File: src/rtl/uart_bit_sampler_if.sv
`default_nettype none
// ============================================================================
//  Module   : uart_bit_sampler_if
//  Purpose  : Signal bundle between the UART rx front end / receive FSM
//             (master) and the oversampled bit sampler (slave).
//  Revision : 1.0  initial release
// ============================================================================
interface uart_bit_sampler_if;
  logic baud_en;      // oversample strobe, one clk wide
  logic rx;           // synchronized serial line, idle high
  logic stop;         // receive FSM ends the frame
  logic active;       // sampler is tracking a frame
  logic center_tick;  // bit decision valid (one clk pulse)
  logic mid_sample;   // decided bit value, held between decisions
  logic false_start;  // start bit rejected (one clk pulse)
  logic noise;        // vote disagreement (one clk pulse)

  modport master (
    output baud_en, rx, stop,
    input  active, center_tick, mid_sample, false_start, noise
  );

  modport slave (
    input  baud_en, rx, stop,
    output active, center_tick, mid_sample, false_start, noise
  );
endinterface : uart_bit_sampler_if
`default_nettype wire

File: src/rtl/uart_bit_sampler.sv
`default_nettype none
// ============================================================================
//  Module   : uart_bit_sampler
//  Purpose  : Oversampled bit-phase tracker for the UART receive path. Locks
//             phase on the start-bit falling edge, validates the start bit and
//             then emits one center_tick per bit with the sampled value.
//  Options  : UART_MAJORITY_VOTE_EN - 3-sample majority vote around the bit
//             centre with a noise flag; otherwise a single centre sample.
//  Revision : 1.0  initial release
// ============================================================================
module uart_bit_sampler #(
  parameter int OVERSAMPLE = 16
) (
  input  wire logic          clk,
  input  wire logic          rst,
  uart_bit_sampler_if.slave  bus
);

  localparam int CENTER = OVERSAMPLE / 2;
  localparam int PW     = $clog2(OVERSAMPLE);

  localparam logic [PW-1:0] c_PH_LAST = PW'(OVERSAMPLE - 1);
`ifdef UART_MAJORITY_VOTE_EN
  localparam logic [PW-1:0] c_PH_V0   = PW'(CENTER - 1);
  localparam logic [PW-1:0] c_PH_V1   = PW'(CENTER);
  localparam logic [PW-1:0] c_PH_DEC  = PW'(CENTER + 1);
`else
  localparam logic [PW-1:0] c_PH_DEC  = PW'(CENTER);
`endif

  generate
    if (OVERSAMPLE < 4) begin : g_bad_oversample
      $error("uart_bit_sampler: OVERSAMPLE must be >= 4");
    end
  endgenerate

  typedef enum logic [0:0] {
    ST_IDLE = 1'b0,
    ST_RUN  = 1'b1
  } state_t;

  state_t        r_state;
  logic [PW-1:0] r_ph;
  logic          r_rx_prev;
  logic          r_start_pend;  // first decision of the frame is the start bit
  logic          r_active;
  logic          r_tick;
  logic          r_mid;
  logic          r_false;

  logic          w_edge;
  logic          w_result;

`ifdef UART_MAJORITY_VOTE_EN
  logic          r_v0;
  logic          r_v1;
  logic          r_noise;
  logic          w_disagree;

  // Third vote is the live rx sample on the deciding strobe.
  assign w_result   = (r_v0 & r_v1) | (r_v0 & bus.rx) | (r_v1 & bus.rx);
  assign w_disagree = !((r_v0 == r_v1) && (r_v1 == bus.rx));
  assign bus.noise  = r_noise;
`else
  assign w_result   = bus.rx;
  assign bus.noise  = 1'b0;
`endif

  assign w_edge          = bus.baud_en & r_rx_prev & ~bus.rx;
  assign bus.active      = r_active;
  assign bus.center_tick = r_tick;
  assign bus.mid_sample  = r_mid;
  assign bus.false_start = r_false;

  // Phase tracking FSM with registered decision outputs.
  always_ff @(posedge clk) begin
    if (rst) begin
      r_state      <= ST_IDLE;
      r_ph         <= '0;
      r_rx_prev    <= 1'b1;
      r_start_pend <= 1'b0;
      r_active     <= 1'b0;
      r_tick       <= 1'b0;
      r_mid        <= 1'b1;
      r_false      <= 1'b0;
`ifdef UART_MAJORITY_VOTE_EN
      r_v0         <= 1'b1;
      r_v1         <= 1'b1;
      r_noise      <= 1'b0;
`endif
    end else begin
      r_tick  <= 1'b0;
      r_false <= 1'b0;
`ifdef UART_MAJORITY_VOTE_EN
      r_noise <= 1'b0;
`endif
      // Edge history runs in both states so a stop/edge collision still
      // leaves rx_prev coherent for the next start bit.
      if (bus.baud_en) begin
        r_rx_prev <= bus.rx;
      end

      case (r_state)
        ST_IDLE: begin
          r_ph <= '0;
          if (w_edge) begin
            // The edge strobe itself is phase 0.
            r_state      <= ST_RUN;
            r_active     <= 1'b1;
            r_ph         <= PW'(1);
            r_start_pend <= 1'b1;
          end
        end

        ST_RUN: begin
          if (bus.stop) begin
            // Any decision on this cycle is dropped.
            r_state  <= ST_IDLE;
            r_active <= 1'b0;
            r_ph     <= '0;
          end else if (bus.baud_en) begin
            r_ph <= (r_ph == c_PH_LAST) ? '0 : r_ph + PW'(1);
`ifdef UART_MAJORITY_VOTE_EN
            if (r_ph == c_PH_V0) r_v0 <= bus.rx;
            if (r_ph == c_PH_V1) r_v1 <= bus.rx;
`endif
            if (r_ph == c_PH_DEC) begin
`ifdef UART_MAJORITY_VOTE_EN
              r_noise <= w_disagree;
`endif
              if (r_start_pend) begin
                if (w_result) begin
                  r_false  <= 1'b1;
                  r_state  <= ST_IDLE;
                  r_active <= 1'b0;
                  r_ph     <= '0;
                end else begin
                  r_start_pend <= 1'b0;
                end
              end else begin
                r_mid  <= w_result;
                r_tick <= 1'b1;
              end
            end
          end
        end

        default: begin
          r_state  <= ST_IDLE;
          r_active <= 1'b0;
          r_ph     <= '0;
        end
      endcase
    end
  end

endmodule : uart_bit_sampler
`default_nettype wire

File: src/flat_wrapper.sv
// flat-port wrapper written by rule: the top's interface ports become plain ports
module uart_bit_sampler_flat 
#(
  parameter int OVERSAMPLE = 16
)
  (clk, rst, bus_baud_en, bus_rx, bus_stop, bus_active, bus_center_tick, bus_mid_sample, bus_false_start, bus_noise);
  uart_bit_sampler_if bus_i ();
  input  wire logic clk;
  input  wire logic rst;
  input wire logic [$bits(bus_i.baud_en)-1:0] bus_baud_en;
  input wire logic [$bits(bus_i.rx)-1:0] bus_rx;
  input wire logic [$bits(bus_i.stop)-1:0] bus_stop;
  output wire logic [$bits(bus_i.active)-1:0] bus_active;
  output wire logic [$bits(bus_i.center_tick)-1:0] bus_center_tick;
  output wire logic [$bits(bus_i.mid_sample)-1:0] bus_mid_sample;
  output wire logic [$bits(bus_i.false_start)-1:0] bus_false_start;
  output wire logic [$bits(bus_i.noise)-1:0] bus_noise;
  assign bus_i.baud_en = bus_baud_en;
  assign bus_i.rx = bus_rx;
  assign bus_i.stop = bus_stop;
  assign bus_active = bus_i.active;
  assign bus_center_tick = bus_i.center_tick;
  assign bus_mid_sample = bus_i.mid_sample;
  assign bus_false_start = bus_i.false_start;
  assign bus_noise = bus_i.noise;
  uart_bit_sampler #(.OVERSAMPLE(OVERSAMPLE)) u_core (.clk(clk), .rst(rst), .bus(bus_i));
endmodule
File: config.mk
export PLATFORM = asap7
export DESIGN_NAME = uart_bit_sampler_flat
export DESIGN_NICKNAME = d
export VERILOG_FILES = /design/src/rtl/uart_bit_sampler_if.sv /design/src/rtl/uart_bit_sampler.sv /design/src/flat_wrapper.sv
export SDC_FILE = /design/constraint.sdc
export NUM_CORES = 1
export LEC_CHECK = 0
export BUFFER_PORTS_ARGS = -buffer_cell BUFx2_ASAP7_75t_R
export CORE_MARGIN = 1
export CORE_UTILIZATION = 35
export CORNER = WC
export DETAILED_ROUTE_END_ITERATION = 10
export PLACE_DENSITY_LB_ADDON = 0.3
export SYNTH_ARGS = -nofsm -noshare
export SYNTH_HDL_FRONTEND = slang
export SYNTH_SLANG_ARGS = --single-unit
File: constraint.sdc
# times in ps, capacitances in fF
create_clock -name clk -period 385 [get_ports clk]
set_input_delay 38.5 -clock clk [delete_from_list [all_inputs] [get_ports clk]]
set_output_delay 38.5 -clock clk [all_outputs]
set_load 3 [all_outputs]
# After elaboration in Yosys (flattened, before gate mapping)
# Cells that the tools add are included.
[op_classes]
n_bitwise = 8
n_mux = 29
eq_ne = 10
addsub = 1
n_reduce_logical = 4
[op_table]
columns = ["cell", "n"]
rows = [
  ["$mux W4", 6],
  ["$mux W1", 19],
  ["$ne A3 B3 Y1 const B", 4],
  ["$reduce_and A5 Y1", 2],
  ["$eq A4 B4 Y1 const B", 2],
  ["$pmux W4 S2", 1],
  ["$ne A2 B2 Y1 const B", 3],
  ["$not A1 Y1", 6],
  ["$pmux W1 S2", 3],
  ["$reduce_or A5 Y1", 1],
  ["$add A4 B1 Y4 const B", 1],
  ["$reduce_and A4 Y1", 1],
  ["$and A1 B1 Y1", 2],
  ["$ne A2 B1 Y1 const B", 1],
]
[totals]
reg_bits = 11
elab_cells = 60
out_inout_bits = 5
inputBits = 5

# Depth between registers and ports, before layout
# Gate-level depths: netlist of run 1.
[logic_depth]
depth_word = 8
depth_mapped = 5

# Worst setup path after synthesis of run 1
# No wires, ideal clock.
[synth_timing]
kind = "register -> register"
start = "register u_core.r_state"
end = "register u_core.r_start_pend"
slack_ps = 30.0
synth_period_minus_slack_ps = 355.0
t_arrival_ps = 328.2
setup_time_ps = 26.8
path_stages_with_launch = 6
cell_sequence = "DFFHQNx1 > OR2x2 > OR5x2 > NAND3x1 > OA211x2 > BUFx6f"
[synth_between]
elab_chain_cells = 3
word_cells_on_any_way = 7
cone_classes = "eq/ne (4); mux (1); bitwise (1); reduce/logical (1)"
[synth_lines]
columns = ["item", "line", "text"]
rows = [
  ["start: declaration", "uart_bit_sampler.sv:42", "state_t r_state;"],
  ["start signal: assignment", "uart_bit_sampler.sv:78", "r_state <= ST_IDLE;"],
  ["start signal: assignment", "uart_bit_sampler.sv:108", "r_state <= ST_RUN;"],
  ["start signal: assignment", "uart_bit_sampler.sv:118", "r_state <= ST_IDLE;"],
  ["$not A1 Y1 (no source line)", "--", ""],
  ["$ne A2 B1 Y1 (no source line)", "--", ""],
  ["$reduce_and A4 Y1 (no source line)", "--", ""],
  ["end signal: assignment", "uart_bit_sampler.sv:81", "r_start_pend <= 1'b0;"],
  ["end signal: assignment", "uart_bit_sampler.sv:111", "r_start_pend <= 1'b1;"],
  ["end signal: assignment", "uart_bit_sampler.sv:138", "r_start_pend <= 1'b0;"],
  ["end: declaration", "uart_bit_sampler.sv:45", "logic r_start_pend;"],
]
# Parallel ways exist; a longest one is shown, timed or not.
# A chain may end at the register's enable or synchronous reset.

# Worst setup path after layout of run 1
# Same ends and word-level chain as after synthesis.

==> flow_metrics.env, run 1 <==
export IMPL_outcome="complete, no violations"
export IMPL_worstHoldPathType="in -> reg"
export IMPL_area_growth_pct=19.5
export IMPL_crit_buf_inv=0
export IMPL_critical_path_class="reg -> reg"
export IMPL_nets=82
export IMPL_num_vias=558
export IMPL_netlist_instances=67
export IMPL_power_density_nw_per_um2=5220
export IMPL_io_pin_count=10
export IMPL_slowest_stage="OR5x2"
export IMPL_cts_sinks=11
export IMPL_ir_worst_vdd_mv=1.82
export IMPL_ant_nets=0
export IMPL_design_power_total_uw=50.3
export IMPL_die_area_um2=46.3
export IMPL_routed_wl_um=124
export IMPL_fmax_mhz=2930
export IMPL_grt_use_total_pct=3.90
export IMPL_tightest_slew_ps=77.0
export IMPL_grt_pass1_vias=564
export IMPL_post_drt_via_cell_ratio=5.07
export IMPL_leakage_nw=108
export IMPL_place_hpwl_um=97
export IMPL_fillers=116
export IMPL_skew_ps=4.98
export IMPL_crit_path_start_kind="flip-flop"
export IMPL_wire_per_inst_um=1.13
export IMPL_drt_first_pass_iters=2
export IMPL_clock_root_buffer="BUFx2"
export IMPL_synth_fp_nets=72
export IMPL_setup_worst_path_end_class="flip-flop"
export IMPL_avgSynthCellArea_um2=0.121
export IMPL_finalSetupTns_ps=0
export IMPL_multi_input_area_um2=3.92
export IMPL_cts_max_path_buffers=2
export IMPL_path_clk_slew_ps=32
export IMPL_post_route_period_util_pct=88.7
export IMPL_worstPathMaxFanout=5
export IMPL_grt_overflow_total=0
export IMPL_critPathRequiredTime_ps=424
export IMPL_yosys_warnings=1
export IMPL_cp_arrival_ps=381
export IMPL_tritoncts="done"
export IMPL_rsz0062_at_grt="false"
export IMPL_clk_latency_ps=59
export IMPL_synth_seq_area_share_pct=39.7
export IMPL_gp_congestion=0.476
export IMPL_slew_viol_final=0
export IMPL_die_height_um=6.80
export IMPL_final_util_pct=44.3
export IMPL_grt_start_max_net_pins=9
export IMPL_die_x_um=6.80
export IMPL_drt_iter0_drc=7
export IMPL_crit_chain="OR2x2 > OR5x2 > NAND3x1 > OA211x2"
export IMPL_finalSetupViolations=0
export IMPL_postCtsSetupRepairBufs=0
export IMPL_portBuffers=8
export IMPL_layout_area_seq_um2=3.21
export IMPL_start_util_pct=37.0
export IMPL_cts_made_buffers=3
export IMPL_holdBufCountCts=0
export IMPL_grt_pass1_wl_um=211
export IMPL_slew_headroom_pct=75.9
export IMPL_fin_crit_ps=342
export IMPL_cts_resized_gates=0
export IMPL_syn_cell_area_um2=8.08
export IMPL_critPathMaxStageDelay_ps=104
export IMPL_hold_viol=0
export IMPL_drive_gt1_share_pct=30.3
export IMPL_coreArea_um2=21.8
export IMPL_drc=0
export IMPL_critPathTopFamily="simple AND/OR/NAND/NOR gates"
export IMPL_antenna_cells=0
export IMPL_cap_viol_max_count=0
export IMPL_synth_cell_types=22
export IMPL_num_rows=17
export IMPL_htree_levels=1
export IMPL_synth_seq_cells=11
## layer usage
| metal | vias to the layer above | global-route usage (%) | routed length, um |
|---|---|---|---|
| M1 | 241 | - | - |
| M2 | 279 | 7.69 | 48 |
| M3 | 30 | 7.20 | 59 |
| M4 | 8 | 3.05 | 12 |
| M5 | 0 | 1.37 | 4 |
| M6 | 0 | 0 | 0 |
| M7 | - | 0 | 0 |
## metrics by stage
stage | worst slack [ps] | hold slack (ps) | std cells | instance area (um2)
2_1_floorplan | 30.0 | 31.5 | 67 | 8.08
3_3_place_gp | 49.6 | 77.1 | 106 | 9.36
3_5_place_dp | 45.1 | 75.8 | 106 | 9.36
4_1_cts | 43.7 | 6.83 | 110 | 9.65
5_1_grt | 34.1 | 7.23 | 110 | 9.65
6_report | 43.3 | 6.14 | 110 | 9.65
## layout make-up
| cell class | instances | share of cell area [%] |
|---|---|---|
| Clock buffer | 4 | 3.02 |
| Tie cell | 1 | 0.453 |
| Multi-Input combinational cell | 39 | 40.6 |
| Inverter | 12 | 5.59 |
| Tap cell | 34 | 10.3 |
| Sequential cell | 11 | 33.2 |
| Timing Repair Buffer | 9 | 6.80 |
## layout by cell type (no fill, tap or decap), drive strengths merged
master / Yosys / final
AND3: 3 / 3
OA211: 4 / 4
OAI21: 2 / 2
TIELO: 1 / 1
AND2: 1 / 1
NAND2: 6 / 6
DFFHQN: 11 / 11
AND5: 2 / 2
NAND3: 1 / 1
OR3: 4 / 4
NOR2: 4 / 4
AO21: 5 / 5
BUF: 4 / 13
AOI211: 1 / 1
OR5: 2 / 2
OR4: 1 / 1
OA21: 2 / 2
INV: 12 / 12
OR2: 1 / 1
## synthesized netlist by cell type
master     n  share of area (%)
DFFHQNx1  11                 40
INVx1     11                6.0
NAND2x1    6                6.5
AO21x1     5                5.4
NOR2x1     4                4.3
OA211x2    4                5.8
OR3x1      4                4.3
AND3x1     3                3.2
BUFx2      3                2.7
AND5x1     2                2.9
OA21x2     2                2.5
OAI21x1    2                2.9
AND2x2     1                1.1
AOI211x1   1                2.2
BUFx6f     1                1.8
INVx2      1               0.72
NAND3x1    1                2.0
OR2x2      1                1.1
OR4x1      1                1.3
OR5x1      1                1.4
OR5x2      1                1.6
TIELOx1    1               0.54
## sequential cells by signal, summed over array words and instances, names as in the netlist
name / count
u_core.r_state: 1
u_core.bus.mid_sample: 1
u_core.r_rx_prev: 1
u_core.r_ph: 4
u_core.bus.center_tick: 1
u_core.bus.false_start: 1
u_core.bus.active: 1
u_core.r_start_pend: 1
## report_power, final
group	internal, mW	leakage [nW]	total [mW]	switching, mW
sequential	0.0275	30.0	0.0282	0.000613
clock	0.00817	3.77	0.0165	0.00830
combinational	0.00230	74.4	0.00568	0.00330
total	0.0380	108	0.0503	0.0122
## kinds of logic after synthesis
| kind of cell | synth area share (%) |
|---|---|
| AO/OA/AOI/OAI | 18.8 |
| flip-flops | 39.7 |
| buffers and inverters | 11.2 |
| other | 0.542 |
| AND/OR/NAND/NOR | 29.8 |
## worst register-to-register path: cells and delay by family (launching register included)
family / cells / stage delay [ps]
simple gates: 3 / 189
compound gates: 1 / 43
flops: 1 / 90
## worst paths after layout
kind	startpoint	end	depth (start not counted)	slack, ps
setup / recovery	u_core.r_state	u_core.r_start_pend	4	43
hold / removal	rst	u_core.bus.active	2	6
setup reg to reg	u_core.r_state	u_core.r_start_pend	4	43
hold reg to reg	u_core.bus.active	u_core.bus.active	1	84
No activity file was read; power rests on OpenSTA's default activity.
==> run 2, diff against run 1 <==
BUFFER_PORTS_ARGS = unset   (was -buffer_cell BUFx2_ASAP7_75t_R)
CORE_ASPECT_RATIO = 1.2   (was unset)
DONT_BUFFER_PORTS = 1   (was unset)
GPL_ROUTABILITY_DRIVEN = 0   (was unset)
==> run 2 against run 1 <==
  * Die area grew 0.19%
  * Wire length up 8.1%
  * Via count decreased by 0.90%
  * Combinational power is 13% lower
  * Clock power rose by 2%
  * Largest cell class unchanged
==> flow_metrics.env, run 2 (same netlist as run 1, synthesis figures left out) <==
export IMPL_area_growth_pct=18.2
export IMPL_ir_worst_vdd_mv=1.88
export IMPL_cts_sinks=11
export IMPL_fin_crit_ps=357
export IMPL_skew_ps=3.70
export IMPL_drc=0
export IMPL_critical_path_class="reg -> reg"
export IMPL_power_density_nw_per_um2=5240
export IMPL_worstPathMaxFanout=5
export IMPL_final_cell_mix="11 x INVx1, 11 x DFFHQNx1, 10 x BUFx2"
export IMPL_critPathRequiredTime_ps=430
export IMPL_drt_iter0_drc=0
export IMPL_num_rows=19
export IMPL_design_power_total_uw=50.0
export IMPL_cts_max_path_buffers=2
export IMPL_coreArea_um2=22.2
export IMPL_post_route_period_util_pct=92.8
export IMPL_htree_levels=1
export IMPL_setup_slack_ps=27.9
export IMPL_top_register="u_core.r_ph"
export IMPL_cp_arrival_ps=402
export IMPL_finalSetupTns_ps=0
export IMPL_finalSetupViolations=0
export IMPL_grt_pass1_wl_um=226
export IMPL_die_area_um2=46.4
export IMPL_slew_headroom_pct=77.7
export IMPL_portBuffers=0
export IMPL_drt_first_pass_iters=1
export IMPL_largest_register_ffs=4
export IMPL_antenna_cells=0
export IMPL_crit_path_start_kind="flip-flop"
export IMPL_tritoncts="done"
export IMPL_routed_wl_um=134
export IMPL_path_clk_slew_ps=31
export IMPL_num_vias=553
export IMPL_die_x_um=6.39
export IMPL_final_util_pct=43.1
export IMPL_wire_per_inst_um=1.21
export IMPL_setup_worst_path_end_class="flip-flop"
export IMPL_place_hpwl_um=98.6
export IMPL_die_height_um=7.26
export IMPL_grt_start_max_net_pins=9
export IMPL_fmax_mhz=2800
export IMPL_postCtsSetupRepairBufs=0
export IMPL_clk_latency_ps=59
export IMPL_rsz0062_at_grt="false"
export IMPL_leakage_nw=103
export IMPL_cts_resized_gates=0
export IMPL_clock_root_buffer="BUFx2"
export IMPL_ant_nets=0
export IMPL_drive_gt1_share_pct=27.4
export IMPL_io_pin_count=10
export IMPL_tightest_slew_ps=71.3
export IMPL_grt_overflow_total=0
export IMPL_nets=79
export IMPL_start_util_pct=36.4
export IMPL_worstHoldPathType="in -> reg"
export IMPL_outcome="complete, no violations"
export IMPL_hold_viol=0
export IMPL_cts_made_buffers=3
export IMPL_post_drt_via_cell_ratio=4.98
export IMPL_slew_viol_final=0
export IMPL_grt_pass1_vias=559
export IMPL_grt_use_total_pct=3.97
export IMPL_post_place_ws_ps=42.7
export IMPL_cap_viol_max_count=0
export IMPL_holdBufCountCts=4
==> run 2: changes by cell type in the layout (fill, tap and decap cells not counted), sizes merged <==
cell / change
BUF: -3
==> run 2: critical path, cell delays in order, from the launching register on <==
cell and delay (ps):
DFFHQNx1 92, OR2x2 52, OR5x2 104, NOR2x1 27
AND3x1 41, BUFx2 27
==> run 2: cell type report <==
cell class / instances / area [um2]
Sequential cell: 11 / 3.21
Clock buffer: 4 / 0.292
Inverter: 12 / 0.539
Fill cell: 117 / 12.6
Tie cell: 1 / 0.0437
Tap cell: 38 / 1.11
Multi-Input combinational cell: 39 / 3.92
Timing Repair Buffer: 6 / 0.437
==> run 2: report_power, final <==
part,switching [mW],leakage [nW],internal (mW)
registers,0.000629,30.0,0.0275
logic,0.00282,69.6,0.00206
clock network,0.00873,3.77,0.00818
total,0.0122,103,0.0378
==> run 2: final timing paths <==
| kind | startpoint | endpoint | slack [ps] | cells past startpoint |
|---|---|---|---|---|
| worst max-delay path | u_core.r_state | u_core.bus.false_start | 28 | 5 |
| worst min-delay path | bus_stop | u_core.bus.active | 5 | 2 |
| worst max register to register | u_core.r_state | u_core.bus.false_start | 28 | 5 |
| worst min register to register | u_core.bus.active | u_core.bus.active | 86 | 1 |
==> run 2: routing by layer <==
layer	GRT usage (%)	wire length (um)
M2	7.35	51
M3	7.86	66
M4	2.24	10
M5	2.10	5
M6	0	0
M7	0	0
==> run 2: per-stage QoR <==
| step | area (um2) | cells | hold WS [ps] |
|---|---|---|---|
| after detailed placement | 8.97 | 103 | 33.1 |
| after global routing | 9.55 | 111 | 2.08 |
| after floorplan | 8.08 | 67 | 31.5 |
| after global placement | 8.97 | 103 | 33.4 |
| final | 9.55 | 111 | 5.12 |
| after CTS | 9.55 | 111 | 3.98 |
==> run 3, diff against run 2 <==
==> constraint.sdc (replaced) <==
# times in ps, capacitances in fF
create_clock -name clk -period 385 [get_ports clk]
set_input_delay 57.75 -clock clk [delete_from_list [all_inputs] [get_ports clk]]
set_output_delay 57.75 -clock clk [all_outputs]
set_load 3 [all_outputs]
==> run 3 against run 2 <==
  * Non-clock buffer count fell by 2
  * Register-to-register slack improved by 12 ps
  * Critical path type unchanged
  * Sequential share of layout area rose by 0.52 points
  * Clock power barely moved
  * Via count rose by 1.3%
  * First-iteration DRC count rose by 3
  * Critical path depth fell by 1
==> flow_metrics.env, run 3 (same netlist as run 1, synthesis figures left out) <==
export IMPL_fin_hold_ws_ps=8.77
export IMPL_reg2reg_from="u_core.r_state"
export IMPL_hold_viol=0
export IMPL_tightest_slew_ps=71.4
export IMPL_start_util_pct=36.4
export IMPL_drive_gt1_share_pct=25.4
export IMPL_ant_nets=0
export IMPL_pwr_share_clk_pct=34.0
export IMPL_top_register="u_core.r_ph"
export IMPL_ir_worst_vdd_mv=1.87
export IMPL_crit_path_start_kind="flip-flop"
export IMPL_place_hpwl_um=98.6
export IMPL_num_vias=560
export IMPL_nets=77
export IMPL_seq_power_share_pct=56.7
export IMPL_leakage_nw=100
export IMPL_rrSetupSlack_ps=40
export IMPL_outcome="complete, no violations"
export IMPL_fmax_mhz=2900
export IMPL_finalSetupViolations=0
export IMPL_multi_input_area_um2=3.92
export IMPL_largest_register_ffs=4
export IMPL_htree_levels=1
export IMPL_postCtsSetupRepairBufs=0
export IMPL_fillers=115
export IMPL_setup_worst_path_start="u_core.r_state"
export IMPL_num_rows=19
export IMPL_slew_viol_final=0
export IMPL_cts_max_path_buffers=2
export IMPL_critPathRequiredTime_ps=426
export IMPL_cap_viol_max_count=0
export IMPL_routed_wl_um=130
export IMPL_io_pin_count=10
export IMPL_tritoncts="done"
export IMPL_layout_area_seq_um2=3.21
export IMPL_worstPathMaxFanout=5
export IMPL_worstHoldPathType="in -> reg"
export IMPL_r2r_end="u_core.r_start_pend"
export IMPL_die_height_um=7.26
export IMPL_grt_start_max_net_pins=9
export IMPL_slew_headroom_pct=77.7
export IMPL_reg2reg_depth=4
export IMPL_cts_made_buffers=3
export IMPL_finalSetupTns_ps=0
export IMPL_post_route_period_util_pct=89.6
export IMPL_area_growth_pct=16.4
export IMPL_path_clk_slew_ps=32
export IMPL_die_area_um2=46.4
export IMPL_net_switching_power_uw=11.9
export IMPL_coreArea_um2=22.2
export IMPL_cp_endpoint="u_core.r_start_pend"
export IMPL_p_sw_share_pct=24.0
export IMPL_clk_latency_ps=59
export IMPL_final_cell_mix="11 x INVx1, 11 x DFFHQNx1, 8 x BUFx2"
export IMPL_portBuffers=0
export IMPL_skew_ps=3.48
export IMPL_power_density_nw_per_um2=5290
export IMPL_cp_arrival_ps=386
export IMPL_rsz0062_at_grt="false"
export IMPL_grt_pass1_vias=553
export IMPL_grt_overflow_total=0
export IMPL_antenna_cells=0
export IMPL_cts_sinks=11
export IMPL_cts_resized_gates=0
export IMPL_die_x_um=6.39
export IMPL_placedInstanceArea_um2=8.97
export IMPL_power_internal_uw=37.7
export IMPL_combPwrFrac_pct=9.3
export IMPL_post_drt_via_cell_ratio=5.14
export IMPL_wire_per_inst_um=1.19
export IMPL_setup_worst_path_end_class="flip-flop"
export IMPL_critical_path_class="reg -> reg"
export IMPL_grt_use_total_pct=3.82
export IMPL_grt_pass1_wl_um=218
export IMPL_drc=0
export IMPL_fin_crit_ps=345
export IMPL_clock_root_buffer="BUFx2"
export IMPL_design_area_um2=9.40
export IMPL_drt_first_pass_iters=2
export IMPL_drt_iter0_drc=3
-- run 3: per-stage QoR --
step | cells | power (mW) | util [%] | setup slack, ps
3_5_place_dp | 103 | 0.0334 | 40.5 | 42.7
3_3_place_gp | 103 | 0.0334 | 40.5 | 49.9
6_report | 109 | 0.0497 | 42.4 | 40.1
2_1_floorplan | 67 | 0.0335 | - | 30.0
5_1_grt | 109 | 0.0511 | 42.4 | 36.7
4_1_cts | 109 | 0.0500 | 42.4 | 42.8
-- run 3: layer usage --
layer	share of wire, %	wire [um]	track usage (%)
M7	0	0	0
M6	0	0	0
M5	4.6	6	2.10
M4	8.5	11	2.33
M3	48	63	7.29
M2	38	49	7.19
-- run 3: worst max-delay path, stage by stage, from the launching register on --
cell      delay (ps)
DFFHQNx1          92
OR2x2             52
OR5x2            105
NAND3x1           34
OA211x2           43
-- run 3: repair_timing --
action,CTS,global route
hold buffers,2,0
setup endpoints to repair,0,0
hold endpoints to repair,4,0
-- run 3: cell type report --
type	count	area share, %
well taps	38	11.8
clock buffers	4	3.10
multi-input cells	39	41.7
tie cells	1	0.465
flip-flops and latches	11	34.1
repair buffers	4	3.10
inverters	12	5.74
-- run 3: worst min path at each step --
stage / start / endpoint / slack, ps / cells after the start
floorplan: rst / u_core.bus.active / 51 / 1
global placement: rst / u_core.bus.active / 53 / 1
detailed placement: rst / u_core.bus.active / 52 / 1
CTS: rst / u_core.r_ph[0] / 8 / 2
global route: rst / u_core.r_ph[0] / 6 / 2
finish: rst / u_core.r_ph[0] / 9 / 2
-- run 3: power groups by stage --
stage	sequential, mW	clock [mW]	combinational [mW]
global route	0.0282	0.0181	0.00488
finish	0.0282	0.0169	0.00464
floorplan	0.0292	0	0.00435
CTS	0.0282	0.0172	0.00464
detailed placement	0.0291	0	0.00426
global placement	0.0291	0	0.00427
